===== src/rtl/ddu_pkg.sv =====
// Shared types and default timing for the debug display unit front-panel controller.
package ddu_pkg;

    typedef enum logic [1:0] {
        ST_IDLE     = 2'd0,
        ST_STEP     = 2'd1,
        ST_WAIT_REL = 2'd2,
        ST_CONT     = 2'd3
    } run_state_e;

    localparam int DEF_DEBOUNCE_CYCLES = 1_000_000;
    localparam int DEF_REPEAT_DELAY    = 50_000_000;
    localparam int DEF_REPEAT_PERIOD   = 25_000_000;
    localparam int DEF_ADDR_W          = 8;

endpackage


===== src/rtl/btn_debounce.sv =====
// Raw board input conditioner: 2-FF synchroniser, stable-count debouncer and
// one-cycle rise pulse aligned with the first high cycle of the debounced level.
module btn_debounce
    import ddu_pkg::*;
#(
    parameter int DEBOUNCE_CYCLES = DEF_DEBOUNCE_CYCLES
) (
    input  logic clk,
    input  logic rst_n,
    input  logic raw_i,
    output logic db_o,
    output logic rise_o
);

    localparam int CNT_W = $clog2(DEBOUNCE_CYCLES + 1);

    logic             sync1_q, sync1_d;
    logic             sync2_q, sync2_d;
    logic             db_q, db_d;
    logic             rise_q, rise_d;
    logic [CNT_W-1:0] cnt_q, cnt_d;

    // The count only survives while every sample disagrees with the current level.
    always_comb begin
        sync1_d = raw_i;
        sync2_d = sync1_q;
        db_d    = db_q;
        cnt_d   = '0;
        if (sync2_q != db_q) begin
            if (cnt_q == CNT_W'(DEBOUNCE_CYCLES - 1)) begin
                db_d = sync2_q;
            end else begin
                cnt_d = cnt_q + CNT_W'(1);
            end
        end
        rise_d = db_d & ~db_q;
    end

    always_ff @(posedge clk or negedge rst_n) begin
        if (!rst_n) begin
            sync1_q <= 1'b0;
            sync2_q <= 1'b0;
            db_q    <= 1'b0;
            rise_q  <= 1'b0;
            cnt_q   <= '0;
        end else begin
            sync1_q <= sync1_d;
            sync2_q <= sync2_d;
            db_q    <= db_d;
            rise_q  <= rise_d;
            cnt_q   <= cnt_d;
        end
    end

    assign db_o   = db_q;
    assign rise_o = rise_q;

endmodule


===== src/rtl/ddu_ctrl.sv =====
// Front-panel controller: debounced switches, run/single-step sequencing and the
// debug view address. Define AUTO_REPEAT_EN to enable hold-to-repeat on inc/dec.
module ddu_ctrl
    import ddu_pkg::*;
#(
    parameter int DEBOUNCE_CYCLES = DEF_DEBOUNCE_CYCLES,
    parameter int REPEAT_DELAY    = DEF_REPEAT_DELAY,
    parameter int REPEAT_PERIOD   = DEF_REPEAT_PERIOD,
    parameter int ADDR_W          = DEF_ADDR_W
) (
    input  logic              clk,
    input  logic              rst_n,
    input  logic              cont_sw,
    input  logic              step_btn,
    input  logic              inc_btn,
    input  logic              dec_btn,
    input  logic              load_btn,
    input  logic [ADDR_W-1:0] init_addr,
    output logic              run_o,
    output logic [ADDR_W-1:0] addr_o,
    output logic [15:0]       step_cnt_o,
    output logic [1:0]        mode_o
);

    logic cont_db, step_db, inc_db, dec_db;
    logic step_rise, inc_rise, dec_rise, load_rise;
    logic unused_cont_rise, unused_load_db;

    btn_debounce #(.DEBOUNCE_CYCLES(DEBOUNCE_CYCLES)) u_db_cont (
        .clk(clk), .rst_n(rst_n), .raw_i(cont_sw), .db_o(cont_db), .rise_o(unused_cont_rise));
    btn_debounce #(.DEBOUNCE_CYCLES(DEBOUNCE_CYCLES)) u_db_step (
        .clk(clk), .rst_n(rst_n), .raw_i(step_btn), .db_o(step_db), .rise_o(step_rise));
    btn_debounce #(.DEBOUNCE_CYCLES(DEBOUNCE_CYCLES)) u_db_inc (
        .clk(clk), .rst_n(rst_n), .raw_i(inc_btn), .db_o(inc_db), .rise_o(inc_rise));
    btn_debounce #(.DEBOUNCE_CYCLES(DEBOUNCE_CYCLES)) u_db_dec (
        .clk(clk), .rst_n(rst_n), .raw_i(dec_btn), .db_o(dec_db), .rise_o(dec_rise));
    btn_debounce #(.DEBOUNCE_CYCLES(DEBOUNCE_CYCLES)) u_db_load (
        .clk(clk), .rst_n(rst_n), .raw_i(load_btn), .db_o(unused_load_db), .rise_o(load_rise));

    run_state_e        state_q, state_d;
    logic              run_q, run_d;
    logic [15:0]       step_cnt_q, step_cnt_d;
    logic [ADDR_W-1:0] addr_q, addr_d;
    logic              rep_fire;

    always_comb begin
        state_d    = state_q;
        step_cnt_d = step_cnt_q;
        case (state_q)
            ST_IDLE: begin
                if (cont_db)        state_d = ST_CONT;
                else if (step_rise) state_d = ST_STEP;
            end
            ST_STEP: begin
                step_cnt_d = step_cnt_q + 16'd1;
                state_d    = ST_WAIT_REL;
            end
            ST_WAIT_REL: begin
                if (cont_db)       state_d = ST_CONT;
                else if (!step_db) state_d = ST_IDLE;
            end
            ST_CONT: begin
                if (!cont_db) state_d = ST_IDLE;
            end
            default: state_d = ST_IDLE;
        endcase
        // Decoding from the next state lines run_o up with the state it reflects.
        run_d = (state_d == ST_STEP) || (state_d == ST_CONT);
    end

`ifdef AUTO_REPEAT_EN
    localparam int REP_W = $clog2(REPEAT_DELAY + 1);

    logic [REP_W-1:0] rep_cnt_q, rep_cnt_d;

    // After the first repeat the counter is rewound so later repeats come every REPEAT_PERIOD.
    always_comb begin
        rep_cnt_d = '0;
        rep_fire  = 1'b0;
        if (inc_db ^ dec_db) begin
            if (rep_cnt_q == REP_W'(REPEAT_DELAY)) begin
                rep_fire  = 1'b1;
                rep_cnt_d = REP_W'(REPEAT_DELAY - REPEAT_PERIOD + 1);
            end else begin
                rep_cnt_d = rep_cnt_q + REP_W'(1);
            end
        end
    end

    always_ff @(posedge clk or negedge rst_n) begin
        if (!rst_n) rep_cnt_q <= '0;
        else        rep_cnt_q <= rep_cnt_d;
    end
`else
    logic unused_rep_cfg;
    assign unused_rep_cfg = ^{32'(REPEAT_DELAY), 32'(REPEAT_PERIOD)};
    assign rep_fire       = 1'b0;
`endif

    always_comb begin
        addr_d = addr_q;
        if (load_rise) begin
            addr_d = init_addr;
        end else if (inc_db && dec_db) begin
            addr_d = addr_q;
        end else if (inc_rise) begin
            addr_d = addr_q + ADDR_W'(1);
        end else if (dec_rise) begin
            addr_d = addr_q - ADDR_W'(1);
        end else if (rep_fire) begin
            addr_d = inc_db ? addr_q + ADDR_W'(1) : addr_q - ADDR_W'(1);
        end
    end

    always_ff @(posedge clk or negedge rst_n) begin
        if (!rst_n) begin
            state_q    <= ST_IDLE;
            run_q      <= 1'b0;
            step_cnt_q <= '0;
            addr_q     <= '0;
        end else begin
            state_q    <= state_d;
            run_q      <= run_d;
            step_cnt_q <= step_cnt_d;
            addr_q     <= addr_d;
        end
    end

    assign run_o      = run_q;
    assign addr_o     = addr_q;
    assign step_cnt_o = step_cnt_q;
    assign mode_o     = state_q;

endmodule


===== config.mk =====
export PLATFORM = asap7
export DESIGN_NAME = ddu_ctrl
export DESIGN_NICKNAME = d
export VERILOG_FILES = /design/src/rtl/ddu_pkg.sv /design/src/rtl/btn_debounce.sv /design/src/rtl/ddu_ctrl.sv
export SDC_FILE = /design/constraint.sdc
export NUM_CORES = 1
export LEC_CHECK = 0
export BUFFER_PORTS_ARGS = -buffer_cell BUFx2_ASAP7_75t_R
export CORE_MARGIN = 1.5
export CORE_UTILIZATION = 45
export CORNER = BC
export CTS_CLUSTER_SIZE = 24
export DETAILED_ROUTE_END_ITERATION = 16
export RECOVER_POWER = 50
export SETUP_SLACK_MARGIN = 10.0
export SLEW_MARGIN = 30
export SYNTH_ARGS = -nofsm -noshare
export SYNTH_HDL_FRONTEND = slang
export SYNTH_SLANG_ARGS = --single-unit

===== constraint.sdc =====
# times in ps, capacitances in fF
create_clock -name clk -period 489 [get_ports clk]
set_input_delay 73.35 -clock clk [delete_from_list [all_inputs] [get_ports clk]]
set_output_delay 73.35 -clock clk [all_outputs]
set_load 1 [all_outputs]

===== asap7_excerpts/config.mk =====
# From asap7/config.mk (excerpt)
# A value set with ?= is a default, which the design's own settings replace.
export DONT_USE_CELLS          = *x1p*_ASAP7* *xp*_ASAP7*
export DONT_USE_CELLS          += SDF* ICG*
export IO_PLACER_H             ?= M4
export IO_PLACER_V             ?= M5
export MIN_ROUTING_LAYER       ?= M2
export MIN_CLK_ROUTING_LAYER   ?= M4
export MAX_ROUTING_LAYER       ?= M7

===== asap7_excerpts/tech.lef =====
# From asap7/lef/asap7_tech_1x_201209.lef (excerpt)
LAYER M2
  TYPE ROUTING ;
  DIRECTION HORIZONTAL ;
  WIDTH 0.018 ;
  PITCH 0.045 0.036 ;
END M2
LAYER M3
  TYPE ROUTING ;
  DIRECTION VERTICAL ;
  PITCH 0.036 ;
  WIDTH 0.018 ;
END M3
LAYER M4
  TYPE ROUTING ;
  DIRECTION HORIZONTAL ;
  PITCH 0.048 ;
  WIDTH 0.024 ;
END M4
LAYER M5
  TYPE ROUTING ;
  DIRECTION VERTICAL ;
  PITCH 0.048 ;
  WIDTH 0.024 ;
END M5
LAYER M6
  TYPE ROUTING ;
  DIRECTION HORIZONTAL ;
  PITCH 0.064 ;
  WIDTH 0.032 ;
END M6
LAYER M7
  TYPE ROUTING ;
  DIRECTION VERTICAL ;
  PITCH 0.064 ;
  WIDTH 0.032 ;
  TYPE ROUTING ;
  DIRECTION VERTICAL ;
END M7
# From asap7/lef/asap7sc7p5t_28_R_1x_220121a.lef (excerpt)
SITE asap7sc7p5t
  CLASS CORE ;
  SIZE 0.054 BY 0.270 ;
END asap7sc7p5t

===== asap7_excerpts/setRC.tcl =====
# From asap7/setRC.tcl (excerpt)
# Resistance in kohm and capacitance in fF, per um of wire. Final timing uses extracted values instead.
set_layer_rc -layer M2 -resistance 4.62311E-02 -capacitance 1.84542E-01
set_layer_rc -layer M3 -resistance 3.63251E-02 -capacitance 1.53955E-01
set_layer_rc -layer M4 -resistance 2.03083E-02 -capacitance 1.89434E-01
set_layer_rc -layer M5 -resistance 1.93005E-02 -capacitance 1.71593E-01
set_layer_rc -layer M6 -resistance 1.18619E-02 -capacitance 1.76146E-01
set_layer_rc -layer M7 -resistance 1.25311E-02 -capacitance 1.47030E-01
set_wire_rc -signal -resistance 3.23151E-02 -capacitance 1.73323E-01
set_wire_rc -clock -resistance 5.13971E-02 -capacitance 1.44549E-01

===== asap7_excerpts/cells.lib =====
/* Excerpt of the cell library that the flow read, with its values unchanged. It holds, for a
   selection of cell families, the type with the most instances after synthesis of the first run. It
   also covers part of the worst setup path after synthesis of the first run. Delay tables are given
   for some arcs of that path, cut to the rows and columns near its slews and loads. The other
   tables are samples, cut to their first index points. Units and nominal conditions, the same in
   each file, are given once. Everything else is left out. */
/* asap7/lib/NLDM/asap7sc7p5t_INVBUF_RVT_FF_nldm_220122.lib.gz */
library (asap7sc7p5t_INVBUF_RVT_FF_nldm_211120) {
  delay_model : table_lookup;
  capacitive_load_unit (1,ff);
  leakage_power_unit : "1pW";
  time_unit : "1ps";
  voltage_unit : "1V";
  nom_temperature : 0;
  nom_voltage : 0.77;
  operating_conditions (PVT_0P77V_0C) {
    process : 1;
    temperature : 0;
    voltage : 0.77;
  }
  lu_table_template (delay_template_7x7_x1) {
    variable_1 : input_net_transition;
    variable_2 : total_output_net_capacitance;
  }
  cell (BUFx3_ASAP7_75t_R) {
    area : 0.08748;
    pin (Y) {
      direction : output;
      function : "A";
      timing () {
        related_pin : "A";
        timing_sense : positive_unate;
        timing_type : combinational;
        cell_fall (delay_template_7x7_x1) {
          index_1 ("10, 20");
          index_2 ("1.44, 2.88, 5.76, 11.52");
          values ( \
            "13.7892, 15.4008, 18.1104, 22.91", \
            "16.8735, 18.4813, 21.196, 26.0084" \
          );
        }
      }
    }
    pin (A) {
      direction : input;
      capacitance : 0.693513;
    }
  }
  cell (BUFx6f_ASAP7_75t_R) {
    area : 0.1458;
    pin (Y) {
      direction : output;
      function : "A";
      timing () {
        related_pin : "A";
        timing_sense : positive_unate;
        timing_type : combinational;
        cell_fall (delay_template_7x7_x1) {
          index_1 ("10, 20, 40");
          index_2 ("5.76, 11.52");
          values ( \
            "14.9841, 17.745", \
            "18.0847, 20.795", \
            "22.59, 25.426" \
          );
        }
      }
    }
    pin (A) {
      direction : input;
      capacitance : 1.33316;
    }
  }
}
/* asap7/lib/NLDM/asap7sc7p5t_SIMPLE_RVT_FF_nldm_211120.lib.gz */
library (asap7sc7p5t_SIMPLE_RVT_FF_nldm_250407) {
  lu_table_template (delay_template_7x7) {
    variable_1 : input_net_transition;
    variable_2 : total_output_net_capacitance;
  }
  power_lut_template (power_template_7x7) {
    variable_1 : input_transition_time;
    variable_2 : total_output_net_capacitance;
  }
  cell (AND2x4_ASAP7_75t_R) {
    area : 0.1458;
    pin (Y) {
      direction : output;
      function : "(A * B)";
      timing () {
        related_pin : "B";
        timing_sense : positive_unate;
        timing_type : combinational;
        cell_rise (delay_template_7x7) {
          index_1 ("5, 10, 20");
          index_2 ("2.88, 5.76, 11.52");
          values ( \
            "14.0492, 16.5452, 20.8609", \
            "15.5063, 17.9984, 22.314", \
            "18.0845, 20.5913, 24.9055" \
          );
        }
      }
    }
    pin (A) {
      direction : input;
      capacitance : 1.12829;
    }
    pin (B) {
      direction : input;
      capacitance : 1.0873;
    }
  }
  cell (AND3x1_ASAP7_75t_R) {
    area : 0.08748;
    cell_leakage_power : 64.4823;
    leakage_power () {
      value : 64.4823;
    }
    pin (Y) {
      direction : output;
      function : "(A * B * C)";
      internal_power () {
        related_pin : "C";
        rise_power (power_template_7x7) {
          index_1 ("5, 10");
          index_2 ("0.72, 1.44, 2.88");
          values ( \
            "0.362125, 0.371959, 0.383826", \
            "0.351447, 0.361175, 0.373079" \
          );
        }
      }
    }
    pin (A) {
      direction : input;
      capacitance : 0.653322;
    }
    pin (B) {
      direction : input;
      capacitance : 0.612447;
    }
    pin (C) {
      direction : input;
      capacitance : 0.645417;
    }
  }
  cell (NAND2x1_ASAP7_75t_R) {
    area : 0.08748;
    cell_leakage_power : 73.0228;
    leakage_power () {
      value : 73.0228;
    }
    pin (Y) {
      direction : output;
      function : "(!A) + (!B)";
    }
    pin (A) {
      direction : input;
      capacitance : 1.07898;
    }
    pin (B) {
      direction : input;
      capacitance : 1.08055;
    }
  }
  cell (OR4x1_ASAP7_75t_R) {
    area : 0.10206;
    pin (Y) {
      direction : output;
      function : "(A) + (B) + (C) + (D)";
      timing () {
        related_pin : "C";
        timing_sense : positive_unate;
        timing_type : combinational;
        cell_fall (delay_template_7x7) {
          index_1 ("5, 10, 20");
          index_2 ("0.72, 1.44, 2.88, 5.76");
          values ( \
            "25.011, 27.8934, 32.5978, 40.5182", \
            "25.9044, 28.7735, 33.4832, 41.4054", \
            "27.6714, 30.5369, 35.2469, 43.1719" \
          );
        }
      }
    }
    pin (A) {
      direction : input;
      capacitance : 0.65693;
    }
    pin (B) {
      direction : input;
      capacitance : 0.613645;
    }
    pin (C) {
      direction : input;
      capacitance : 0.612334;
    }
    pin (D) {
      direction : input;
      capacitance : 0.630443;
    }
  }
  cell (OR5x1_ASAP7_75t_R) {
    area : 0.11664;
    pin (Y) {
      direction : output;
      function : "(A) + (B) + (C) + (D) + (E)";
      timing () {
        related_pin : "E";
        timing_sense : positive_unate;
        timing_type : combinational;
        cell_fall (delay_template_7x7) {
          index_1 ("20, 40");
          index_2 ("0.72, 1.44");
          values ( \
            "33.7983, 36.968", \
            "36.176, 39.3605" \
          );
        }
      }
    }
    pin (A) {
      direction : input;
      capacitance : 0.56734;
    }
    pin (B) {
      direction : input;
      capacitance : 0.522478;
    }
    pin (C) {
      direction : input;
      capacitance : 0.520474;
    }
    pin (D) {
      direction : input;
      capacitance : 0.52088;
    }
    pin (E) {
      direction : input;
      capacitance : 0.561649;
    }
  }
  cell (XOR2x2_ASAP7_75t_R) {
    area : 0.16038;
    pin (Y) {
      direction : output;
      function : "(A * !B) + (!A * B)";
      timing () {
        related_pin : "B";
        timing_sense : non_unate;
        timing_type : combinational;
        cell_rise (delay_template_7x7) {
          index_1 ("20, 40, 80");
          index_2 ("1.44, 2.88");
          values ( \
            "28.3523, 30.9757", \
            "32.7811, 35.3928", \
            "39.2371, 41.8523" \
          );
        }
      }
    }
    pin (A) {
      direction : input;
      capacitance : 0.995826;
    }
    pin (B) {
      direction : input;
      capacitance : 1.08174;
    }
  }
}
/* asap7/lib/NLDM/asap7sc7p5t_SEQ_RVT_FF_nldm_220123.lib */
library (asap7sc7p5t_SEQ_RVT_FF_nldm_220123) {
  lu_table_template (delay_template_7x7) {
    variable_1 : input_net_transition;
    variable_2 : total_output_net_capacitance;
  }
  power_lut_template (passive_power_template_7x1) {
    variable_1 : input_transition_time;
  }
  cell (DFFASRHQNx1_ASAP7_75t_R) {
    area : 0.37908;
    leakage_power () {
      value : 190.671;
    }
    pin (QN) {
      direction : output;
      function : "IQN";
      timing () {
        related_pin : "CLK";
        timing_sense : non_unate;
        timing_type : rising_edge;
        cell_fall (delay_template_7x7) {
          index_1 ("5, 10");
          index_2 ("1.44, 2.88, 5.76");
          values ( \
            "40.4407, 46.7566, 56.3899", \
            "41.9779, 48.2945, 57.9249" \
          );
        }
      }
    }
    pin (CLK) {
      direction : input;
      capacitance : 0.503152;
      internal_power () {
        when : "(!D * !RESETN * !SETN * !QN)";
        rise_power (passive_power_template_7x1) {
          index_1 ("5, 10");
          values ( \
            "0.3345, 0.32966" \
          );
        }
      }
    }
    pin (D) {
      direction : input;
      capacitance : 0.623429;
    }
    pin (RESETN) {
      direction : input;
      capacitance : 0.802909;
    }
    pin (SETN) {
      direction : input;
      capacitance : 1.16446;
    }
    ff (IQN,IQNN) {
      clear : "!SETN";
      clocked_on : "CLK";
      next_state : "!D";
      preset : "!RESETN";
    }
  }
}

# Word-level counts from Yosys, hierarchy flattened

Index checks and enable logic that the tools add are counted.

$add $sub $neg: 8
Equal/unequal tests: 16
Mux-type cells: 28
Bitwise logic cells: 8
Reductions and logical operators: 6

Operators with widths:

| operator                | count |
|---|---|
| $mux W20                | 10 |
| $add A20 B1 Y20 const B | 5 |
| $eq A20 B20 Y1 const B  | 5 |
| $mux W8                 | 4 |
| $add A16 B1 Y16 const B | 1 |
| $mux W2                 | 5 |
| $add A8 B1 Y8 const B   | 1 |
| $mux W1                 | 8 |
| $pmux W2 S4             | 1 |
| $sub A8 B1 Y8 const B   | 1 |
| $eq A2 B2 Y1 const B    | 3 |
| $ne A1 B1 Y1            | 5 |
| $and A1 B1 Y1           | 4 |
| $eq A2 B1 Y1 const B    | 2 |
| $not A1 Y1              | 4 |
| $reduce_and A2 Y1       | 2 |
| $reduce_bool A3 Y1      | 1 |
| $logic_not A2 Y1        | 1 |
| $ne A2 B1 Y1 const B    | 1 |
| $logic_and A1 B1 Y1     | 1 |
| $logic_or A1 B1 Y1      | 1 |

Register bits: 146
Bits of input ports: 15
Output and inout port bits: 27
Word-level logic and storage cells: 94

# Depth between registers and ports, before layout

Gate-level depths: netlist of the first run.

Depth after elaboration: 5
Gate-level depth with buffers: 8

# Hierarchy

A second synthesis of the first run with hierarchy kept.

Cell total of the unflattened synthesis: 696
Area, all modules: 109.554 um2

By module, submodules not included:

| module       | times used | cells an instance | area each (um2) | sequential area each (um2) |
|---|---|---|---|---|
| btn_debounce | 5          | 109               | 17.540          | 9.098 |
| ddu_ctrl     | 1          | 151               | 21.855          | 9.856 |

# Worst setup path before layout of the first run

Ideal clock, no wire load.

Path kind: flip-flop to flip-flop
Start: register u_db_dec.cnt_q[0]
End: register u_db_dec.cnt_q[18]
Arrival time: 223.0 ps
Data required time: 474.4 ps
Slack: 251.4 ps
Cell stages (with the launch flop): 8
Buffers on the path: 2
Period minus slack after synthesis: 237.6 ps
Path through: DFFASRHQNx1 > OR5x1 > BUFx3 > OR4x1 > BUFx6f > OR4x1 > XOR2x2 > AND2x4

Word-level cells in the longest chain between the ends: 3
Elaborated cells on any way between the ends: 4
Those cells by class: add/sub (1); eq/ne (1); mux (2)

RTL lines:

| item                                                     | line                                   | RTL |
|---|---|---|
| start: declaration                                       | btn_debounce.sv:21                     | `logic [CNT_W-1:0] cnt_q, cnt_d;` |
| start signal: assignment                                 | btn_debounce.sv:51                     | `cnt_q <= cnt_d;` |
| $add A20 B1 Y20 / $eq A20 B20 Y1 (equally long branches) | btn_debounce.sv:33, btn_debounce.sv:30 |  |
| $mux W20 (*)                                             | btn_debounce.sv:30                     | `if (cnt_q == CNT_W'(DEBOUNCE_CYCLES - 1)) begin` |
| $mux W20 (*)                                             | btn_debounce.sv:29                     | `if (sync2_q != db_q) begin` |
| net u_db_dec.cnt_d[18]                                   | btn_debounce.sv:21                     |  |

Mark *: on every way through the listed nets, which the timed path passes. The rest lies on a longest branch.
A chain may end at the register's enable or synchronous reset.

# Worst setup path after layout of the first run

Same ends and word-level chain as after synthesis.

# The excerpt's cells in the synthesized netlist of the first run

Cells by type:

| cell type        | count | total area (um2) |
|---|---|---|
| DFFASRHQNx1      | 145   | 54.967 |
| AND3x1           | 75    | 6.561 |
| NAND2x1          | 69    | 6.036 |
| OR4x1            | 35    | 3.572 |
| XOR2x2           | 23    | 3.689 |
| OR5x1            | 12    | 1.400 |
| BUFx3            | 3     | 0.262 |
| AND2x4           | 1     | 0.146 |
| BUFx6f           | 1     | 0.146 |
| other types (22) | 295   | 26.346 |
| all cells        | 659   | 103.124 |

# Worst setup path after synthesis of the first run, arc by arc

Ideal clock, no wire load.

Path kind: flip-flop to flip-flop
Clock arrival at the launching flip-flop: 0.0 ps

Arc by arc:

| cell type   | arc       | edges        | slew at the input (ps) | output load (fF) | cell delay (ps) | arrival at the output (ps) |
|---|---|---|---|---|---|---|
| DFFASRHQNx1 | CLK to QN | rise to fall | 0.0                    | 3.92             | 48.7            | 48.7 |
| OR5x1       | E to Y    | fall to fall | 31.7                   | 0.69             | 35.1            | 83.8 |
| BUFx3       | A to Y    | fall to fall | 11.3                   | 5.12             | 17.9            | 101.7 |
| OR4x1       | C to Y    | fall to fall | 11.8                   | 1.33             | 28.6            | 130.3 |
| BUFx6f      | A to Y    | fall to fall | 13.6                   | 6.44             | 16.4            | 146.8 |
| OR4x1       | C to Y    | fall to fall | 9.0                    | 3.40             | 34.7            | 181.5 |
| XOR2x2      | B to Y    | fall to rise | 23.5                   | 1.09             | 28.5            | 210.0 |
| AND2x4      | B to Y    | rise to rise | 8.3                    | 0.62             | 13.0            | 223.0 |

Arrival time: 223.0 ps
Data required time: 474.4 ps
Slack: 251.4 ps

==> results of run 1 <==
==> final cells by class <==
cell class                      instances  area (um^2)
Inverter                               64         2.81
Fill cell                            1146          105
Sequential cell                       145         55.0
Tap cell                              110         3.21
Multi-Input combinational cell        431         43.9
Clock buffer                           22         4.42
Tie cell                              145         6.34
Clock inverter                         10        0.831
Timing Repair Buffer                   42         3.06
==> power by group <==
group	switching, mW	total [mW]	internal [mW]	leakage (nW)
Clock	0.185	0.448	0.264	4.80
Combinational	0.0285	0.0401	0.0115	35.4
Sequential	0.00619	0.267	0.261	14.7
Total	0.219	0.756	0.536	54.9
==> final timing paths <==
path	from	depth (start not counted)	to
worst max-delay path	u_db_dec.cnt_q[0]	5	u_db_dec.cnt_q[18]
worst min-delay path	step_btn	1	u_db_step.sync1_q
worst max register to register	u_db_dec.cnt_q[0]	5	u_db_dec.cnt_q[18]
worst min register to register	u_db_step.sync1_q	1	u_db_step.sync2_q
max in group asynchronous	rst_n	2	u_db_cont.cnt_q[10]
min in group asynchronous	rst_n	1	addr_o[6]
==> flip-flops by register name (all words and copies together) (netlist names), 8 cells and up <==
name / cells
u_db_inc.cnt_q: 20
u_db_cont.cnt_q: 20
u_db_dec.cnt_q: 20
addr_o: 8
step_cnt_o: 16
u_db_load.cnt_q: 20
u_db_step.cnt_q: 20
==> critical path: cells and delay by family, from the launching register on <==
family,cells,cell delay [ps]
XOR/XNOR,1,29
flip-flops,1,54
AND/OR/NAND/NOR,4,156
==> cells by family (layout without fill, tap and decap cells) <==
family                     count (synthesis)  after routing
and+or+nand+nor                          329            329
DFF                                      145            145
buffers and inverters                     82            138
AOI/OAI and AO/OA                         53             53
xor gates and xnor gates                  48             48
adders and majority gates                  1              1
other                                      1            145
==> synth_stat cells, drive strengths merged, types with 9 or more instances <==
| master | count |
|---|---|
| OAI21 | 26 |
| OR2 | 28 |
| AO21 | 15 |
| AND4 | 9 |
| DFFASRHQN | 145 |
| OR4 | 35 |
| XOR2 | 23 |
| XNOR2 | 25 |
| OR5 | 12 |
| NAND2 | 69 |
| INV | 64 |
| OR3 | 45 |
| BUF | 18 |
| AND2 | 38 |
| AND3 | 77 |
==> layer usage <==
| layer | up-vias | track usage (%) | routed length (um) |
|---|---|---|---|
| M1 | 2461 | - | - |
| M2 | 3696 | 14.4 | 667 |
| M3 | 238 | 13.2 | 865 |
| M4 | 35 | 2.03 | 104 |
| M5 | 0 | 1.34 | 30 |
| M6 | 0 | 0 | 0 |
| M7 | - | 0 | 0 |
==> impl_metrics.ini, run 1 <==
[timing]
tns_ps = 0
hold_ws_ps = 10.2
slew_headroom_pct = 5.23
rsz0062_at_grt = no
slew_violations = 0
finClkSkew_ps = 4.11
fin_crit_sh_pct = 52.7
fin_ws_ps = 231
clock.fmax_ghz = 3.88
hold_viol = 0
layout_min_cycle_time_ps = 258
finalSetupViolCount = 0
worstMarginPinSlew_ps = 303

[layout]
layout_common_cells = DFFASRHQNx1 (145), TIEHIx1 (145), AND3x1 (75)
diodes = 0
finalNonFillerCells = 969
finalNetCount = 862
utilization_pct = 53.2
syn_to_final_growth_pct = 15.9
drive_gt1_share_pct = 23.2
final_area_um2 = 120

[placed_design]
placed_cell_area_um2 = 114
port_buffers = 41
dpl.hpwl_um = 1160
place_congestion = 0.516
dp_slack_ps = 237
dpl.cell_count = 937

[route]
wl_per_cell_um = 1.72
ant_nets = 0
drtIter0Drc = 112
vias = 6430
wl_um = 1670
vias_per_cell = 6.64
drc = 0
drt_pass1_iterations = 3

[clock_tree]
clock_sinks = 145
cts_hold_buffers = 0
postCtsSetupBuffers = 0
clock_latency_ps = 62
clk_pin_slew_ps = 12
clk_path_buf_depth = 2
h-tree-depth = 4
ctsResizeCount = 0
cts_tree = built
cts-root-buf = BUFx4
cts_buffers = 17

[critical_path]
worstPathArrival_ps = 304
regToRegSetupSlack_ps = 231
max_stage_delay_ps = 54
crit_fanout = 9
start_kind = flop
cp_common_cell = OR4x1
worst_ep_required_time_ps = 535
endpoint_kind = flop
crit_chain = OR5x1, OR4x1, OR4x1, XOR2x2, AND2x4
cp_slowest_cell = DFFASRHQNx1
path_class = reg2reg

[power]
total_power_mw = 0.756
power.density_nw_per_um2 = 6320
leakage_nw = 54.9
vdd_drop_max_mv = 3.95

[synth]
ys_types = 31
synth_xor_xnor_area_share_pct = 7.48
synth_top_cell_by_area = DFFASRHQNx1
ys_seq_elements = 145
synth.avg_cell_area_um2 = 0.156
ys_warn_count = 1
async_flop_share_pct = 100
synth_comb_area_leader = simple AND/OR/NAND/NOR gates
synth-simple-area-share_pct = 29.3
synth_compound_area_share_pct = 5.61
ys.flop_type = DFFASRHQNx1
ys_seq_area_share_pct = 53.3
synth_top_area_share_pct = 53.3
synth_adder_area_share_pct = 0.198
synth_cells = 659
synth_area_leaders = DFFASRHQNx1 (53%), AND3x1 (6.4%), NAND2x1 (5.9%)
netlist_area_um2 = 103

[global_route]
grt_pass1_wl_um = 2810
grt_use_total_pct = 6.33
grt_pass1_vias = 6127
grt_max_degree = 81
grt.overflow.total = 0

[floorplan]
io-pin-count = 42
initial_core_util_pct = 45.9
fp.dieH_um = 18.1
die_x_um = 18.1
die_area_um2 = 329
core_region_area_um2 = 225
num_rows = 55

[outcome]
status = finished, final reports clean

[job]
maxCapViolCount = 0

[min_path]
min_path_type = in2reg
Note: power is estimated with default switching activity, not from simulation.
==> inputs of run 2 (changes only) <==
--- a/config.mk
+++ b/config.mk
@@ -5,6 +5,7 @@
 export SDC_FILE = /design/constraint.sdc
 export NUM_CORES = 1
 export LEC_CHECK = 0
+export ABC_AREA = 1
 export BUFFER_PORTS_ARGS = -buffer_cell BUFx2_ASAP7_75t_R
 export CORE_MARGIN = 1.5
 export CORE_UTILIZATION = 45
==> constraint.sdc (replaced) <==
# times in ps, capacitances in fF
create_clock -name clk -period 240 [get_ports clk]
set_input_delay 36 -clock clk [delete_from_list [all_inputs] [get_ports clk]]
set_output_delay 36 -clock clk [all_outputs]
set_load 1 [all_outputs]
==> impl_metrics.ini, run 2 <==
[floorplan]
core_region_area_um2 = 265
io-pin-count = 42
fp.dieH_um = 19.4
initial_core_util_pct = 45.5
die_x_um = 19.4
die_area_um2 = 375
num_rows = 60

[layout]
final_common_cell = INVx1
layout_common_cells = INVx1 (150), DFFASRHQNx1 (145), TIEHIx1 (145)
finalNetCount = 1123
diodes = 0
syn_to_final_growth_pct = 16.3
drive_gt1_share_pct = 20.7

[min_path]
min_path_type = in2reg

[critical_path]
cp_common_cell = NOR2x2
crit_chain = NOR2x2, NAND2x2, NOR2x2, NAND2x2, NOR2x2, AOI21x1, INVx4, NOR2x2, AND2x4
endpoint_kind = flop
reg2reg_to = u_db_step.cnt_q[16]
path_delay_family = simple AND/OR/NAND/NOR gates
path_class = reg2reg
start_kind = flop
worst_ep_required_time_ps = 289
crit_fanout = 10
worstPathArrival_ps = 263
max_stage_delay_ps = 53
endpoint = u_db_step.cnt_q[16]
startpoint = u_db_step.cnt_q[0]
cp.depth = 9
cp_slowest_cell = DFFASRHQNx1
r2r_start = u_db_step.cnt_q[0]
rr_worst_depth = 9
regToRegSetupSlack_ps = 26
cp.buffers_inverters = 1

[power]
clockPowerShare_pct = 56.8
p_int_mw = 1.05
combPwrFrac_pct = 6.9
power_frac_seq_pct = 36.3
power.switching_mw = 0.466
power.density_nw_per_um2 = 10800
leakage_nw = 65.4
vdd_drop_max_mv = 4.50
power_switching_share_pct = 30.8

[placed_design]
dpl.hpwl_um = 1550
place_congestion = 0.540
port_buffers = 41
dp_slack_ps = 30.6

[clock_tree]
clock_latency_ps = 64
cts-root-buf = BUFx4
postCtsSetupBuffers = 0
clk_path_buf_depth = 2
clk_pin_slew_ps = 13
ctsResizeCount = 0
h-tree-depth = 4
cts_tree = built
cts_hold_buffers = 30
cts_buffers = 17
clock_sinks = 145

[synth]
synth_top_cell_by_area = DFFASRHQNx1
ys_seq_area_share_pct = 45.5
synth_common_cells = INVx1 (149), DFFASRHQNx1 (145), NOR2x1 (104), NAND2x1 (93), AND3x1 (73)
yosysMostFrequentCell = INVx1
ys.flop_type = DFFASRHQNx1
synth_top_area_share_pct = 45.5
synth_cells = 875
synth_area_leaders = DFFASRHQNx1 (46%), NOR2x1 (7.5%), NAND2x1 (6.7%)
synth.avg_cell_area_um2 = 0.138
ys_types = 34
ys_warn_count = 1
ys_seq_elements = 145
netlist_area_um2 = 121
async_flop_share_pct = 100

[timing]
rsz0062_at_grt = no
finalSetupViolCount = 0
slew_headroom_pct = 58.8
clock.fmax_ghz = 4.68
tns_ps = 0
fin_ws_ps = 26.3
hold_viol = 0
layout_min_cycle_time_ps = 214
fin_crit_sh_pct = 89.0
slew_violations = 0
finClkSkew_ps = 4.81
worstMarginPinSlew_ps = 132

[global_route]
grt_use_total_pct = 6.90
grt_pass1_vias = 7062
grt_max_degree = 40
grt.overflow.total = 0
grt_pass1_wl_um = 3430

[outcome]
status = finished, final reports clean

[route]
wl_per_cell_um = 1.66
drc = 0
drtIter0Drc = 81
drt_pass1_iterations = 2
vias = 7754
wl_um = 2050
vias_per_cell = 6.26
ant_nets = 0

[job]
maxCapViolCount = 0
==> run 2: per-stage QoR <==
stage	cell area, um^2	utilization [%]	power, mW	std cells	hold slack [ps]
2_1_floorplan	127	-	0.625	1019	19.1
3_3_place_gp	134	50.4	0.657	1178	30.9
3_5_place_dp	134	50.4	0.658	1178	31.1
4_1_cts	141	53.0	1.53	1239	2.85
5_1_grt	140	52.9	1.56	1239	3.67
6_report	140	52.9	1.51	1239	6.39
==> run 2: layer usage <==
layer	track usage, %	share of wire [%]	wire length [um]	vias to the layer above
M6	0	0	0	0
M7	0	0	0	-
M5	1.29	1.4	29	0
M1	-	-	-	3110
M3	12.8	47	960	214
M4	1.66	4.8	99	28
M2	18.2	47	962	4402
==> run 2: area by class of cell <==
type / instances / area, um^2
tap: 120 / 3.50
timing repair buffer: 77 / 5.64
clock buffer: 21 / 3.92
fill: 1502 / 125
multi-input combinational: 566 / 58.2
sequential: 145 / 55.0
tie: 145 / 6.34
inverter: 155 / 6.88
clock inverter: 10 / 0.919
==> run 2: power by group through the flow <==
stage | sequential [mW] | clock (mW) | combinational, mW
after floorplan | 0.562 | 0 | 0.0632
after global placement | 0.563 | 0 | 0.0947
after detailed placement | 0.563 | 0 | 0.0947
after CTS | 0.550 | 0.876 | 0.106
after global routing | 0.550 | 0.901 | 0.111
final | 0.550 | 0.860 | 0.104
==> run 2: how the worst min path moves through the flow <==
stage	from	end	slack (ps)	cells past startpoint
floorplan	rst_n	addr_o[0]	19	0
CTS	rst_n	u_db_step.cnt_q[6]	3	3
detailed placement	u_db_dec.sync1_q	u_db_dec.sync2_q	31	1
global placement	u_db_inc.sync1_q	u_db_inc.sync2_q	31	1
finish	dec_btn	u_db_dec.sync1_q	6	4
global route	inc_btn	u_db_inc.sync1_q	4	4
==> run 2: worst register-to-register path, stage by stage (launching register included) <==
cell and delay, ps:
DFFASRHQNx1 53, NOR2x2 15, NAND2x2 25, NOR2x2 18
NAND2x2 14, NOR2x2 13, AOI21x1 25, INVx4 14
NOR2x2 10, AND2x4 13
==> run 2: cell families (layout without fill, tap and decap cells) <==
family	after synthesis	after routing	share of synthesized area, %
AND/OR/NAND/NOR	402	402	32.0
buffers and inverters	163	263	6.21
flip-flops	145	145	45.5
AO/OA/AOI/OAI	131	131	11.8
XOR/XNOR	32	32	4.25
adder cells (fa/ha/maj)	1	1	0.169
other	1	145	0.0362
==> inputs of run 3 (changes only) <==
==> constraint.sdc (replaced) <==
# times in ps, capacitances in fF
create_clock -name clk -period 200 [get_ports clk]
set_input_delay 30 -clock clk [delete_from_list [all_inputs] [get_ports clk]]
set_output_delay 30 -clock clk [all_outputs]
set_load 1 [all_outputs]
==> impl_metrics.ini, run 3 (synthesis results as in run 2) <==
[outcome]
status = finished, final reports clean

[timing]
slew_violations = 0
tns_ps = 0
finalSetupViolCount = 0
clock.fmax_ghz = 5.32
hold_viol = 0
finClkSkew_ps = 4.49
layout_min_cycle_time_ps = 188
rsz0062_at_grt = yes
slew_headroom_pct = 69.2
worstMarginPinSlew_ps = 98.7
fin_crit_sh_pct = 94.0

[floorplan]
die_area_um2 = 375
num_rows = 60
die_x_um = 19.4
io-pin-count = 42
fp.dieH_um = 19.4
initial_core_util_pct = 45.5
core_region_area_um2 = 265

[route]
wl_per_cell_um = 1.56
wl_um = 2050
drc = 0
vias = 8008
drt_pass1_iterations = 4
highest_layer = M5
m4RoutedLength_um = 121
wl_m2_um = 874
wl_m3_um = 1030
vias_per_cell = 6.08
drtIter0Drc = 156
ant_nets = 0

[placed_design]
dpl.hpwl_um = 1540
port_buffers = 41
place_congestion = 0.576
placed_cell_area_um2 = 137

[layout]
drive_gt1_share_pct = 26.4
final_area_um2 = 148
layout_common_cells = INVx1 (149), DFFASRHQNx1 (145), TIEHIx1 (145)
diodes = 0
finalNetCount = 1201
multi_input_area_um2 = 58.6
regArea_um2 = 55.0
final_common_cell = INVx1
syn_to_final_growth_pct = 22.5
fillers = 1484

[clock_tree]
clock_latency_ps = 63
cts_buffers = 17
cts-root-buf = BUFx4
h-tree-depth = 4
clk_path_buf_depth = 2
clock_sinks = 145
clk_pin_slew_ps = 12
cts_tree = built

[job]
maxCapViolCount = 0

[critical_path]
start_kind = flop
path_class = reg2reg
worstPathArrival_ps = 237
worst_ep_required_time_ps = 249
crit_fanout = 6
endpoint_kind = flop

[global_route]
grt_use_total_pct = 6.88
grt_pass1_wl_um = 3430
grt_pass1_vias = 7521
grt.overflow.total = 0
grt_max_degree = 30

[min_path]
min_path_type = in2reg

[power]
vdd_drop_max_mv = 7.71
power.density_nw_per_um2 = 12500
total_power_mw = 1.85
leakage_nw = 75.6
run 3: final timing paths:
path	endpoint	cells past startpoint	slack (ps)	startpoint
max reg2reg	u_db_step.cnt_q[16]	8	12	u_db_step.cnt_q[3]
max in group asynchronous	u_db_inc.cnt_q[11]	4	139	rst_n
max	u_db_step.cnt_q[16]	8	12	u_db_step.cnt_q[3]
min reg2reg	u_db_dec.sync2_q	1	31	u_db_dec.sync1_q
min	addr_o[4]	5	4	init_addr[4]
min in group asynchronous	u_db_step.rise_o	4	21	rst_n
run 3: area by class of cell:
cell class	count	area share, %
Clock buffer	21	2.69
Timing Repair Buffer	155	8.54
Inverter	155	4.66
Tie cell	145	4.29
Multi-Input combinational cell	566	39.6
Tap cell	120	2.37
Sequential cell	145	37.2
Clock inverter	11	0.641
run 3: stage by stage:
stage	hold WS [ps]	cells	setup slack, ps	util (%)
after floorplan	13.1	1019	2.18	-
after global placement	31.0	1213	9.70	51.6
after detailed placement	31.1	1213	8.68	51.6
after CTS	2.12	1288	9.83	54.8
after global routing	1.39	1318	5.46	55.8
final	4.16	1318	12.0	55.8
run 3: report_power, final:
part,internal [mW],leakage [nW],switching (mW)
logic,0.0510,56.3,0.0937
registers,0.648,14.9,0.00964
clock network,0.584,4.45,0.461
run 3: timing repair:
item                                   in CTS  in global routing
setup endpoints to repair                  15                 31
endpoints found under the hold margin      42                  0
resized for setup                           2                  4
pin swaps                                   9                 15
setup buffers                               7                 30
hold buffers                               36                  0
run 3: worst max-delay path: stages, from the launching register on:
cell and delay, ps:
DFFASRHQNx1 44, INVx1 13, NAND2x1 15, OR2x2 24
NOR3x2 19, NAND2x2 18, NOR2x1 17, NOR2x2 10
AND2x4 13
run 3: per-layer routing:
layer	global-route usage [%]	vias to the layer above
M2	16.5	4481
M1	-	3265
M4	1.84	23
M5	1.35	0
M3	14.0	239
M7	0	-
M6	0	0
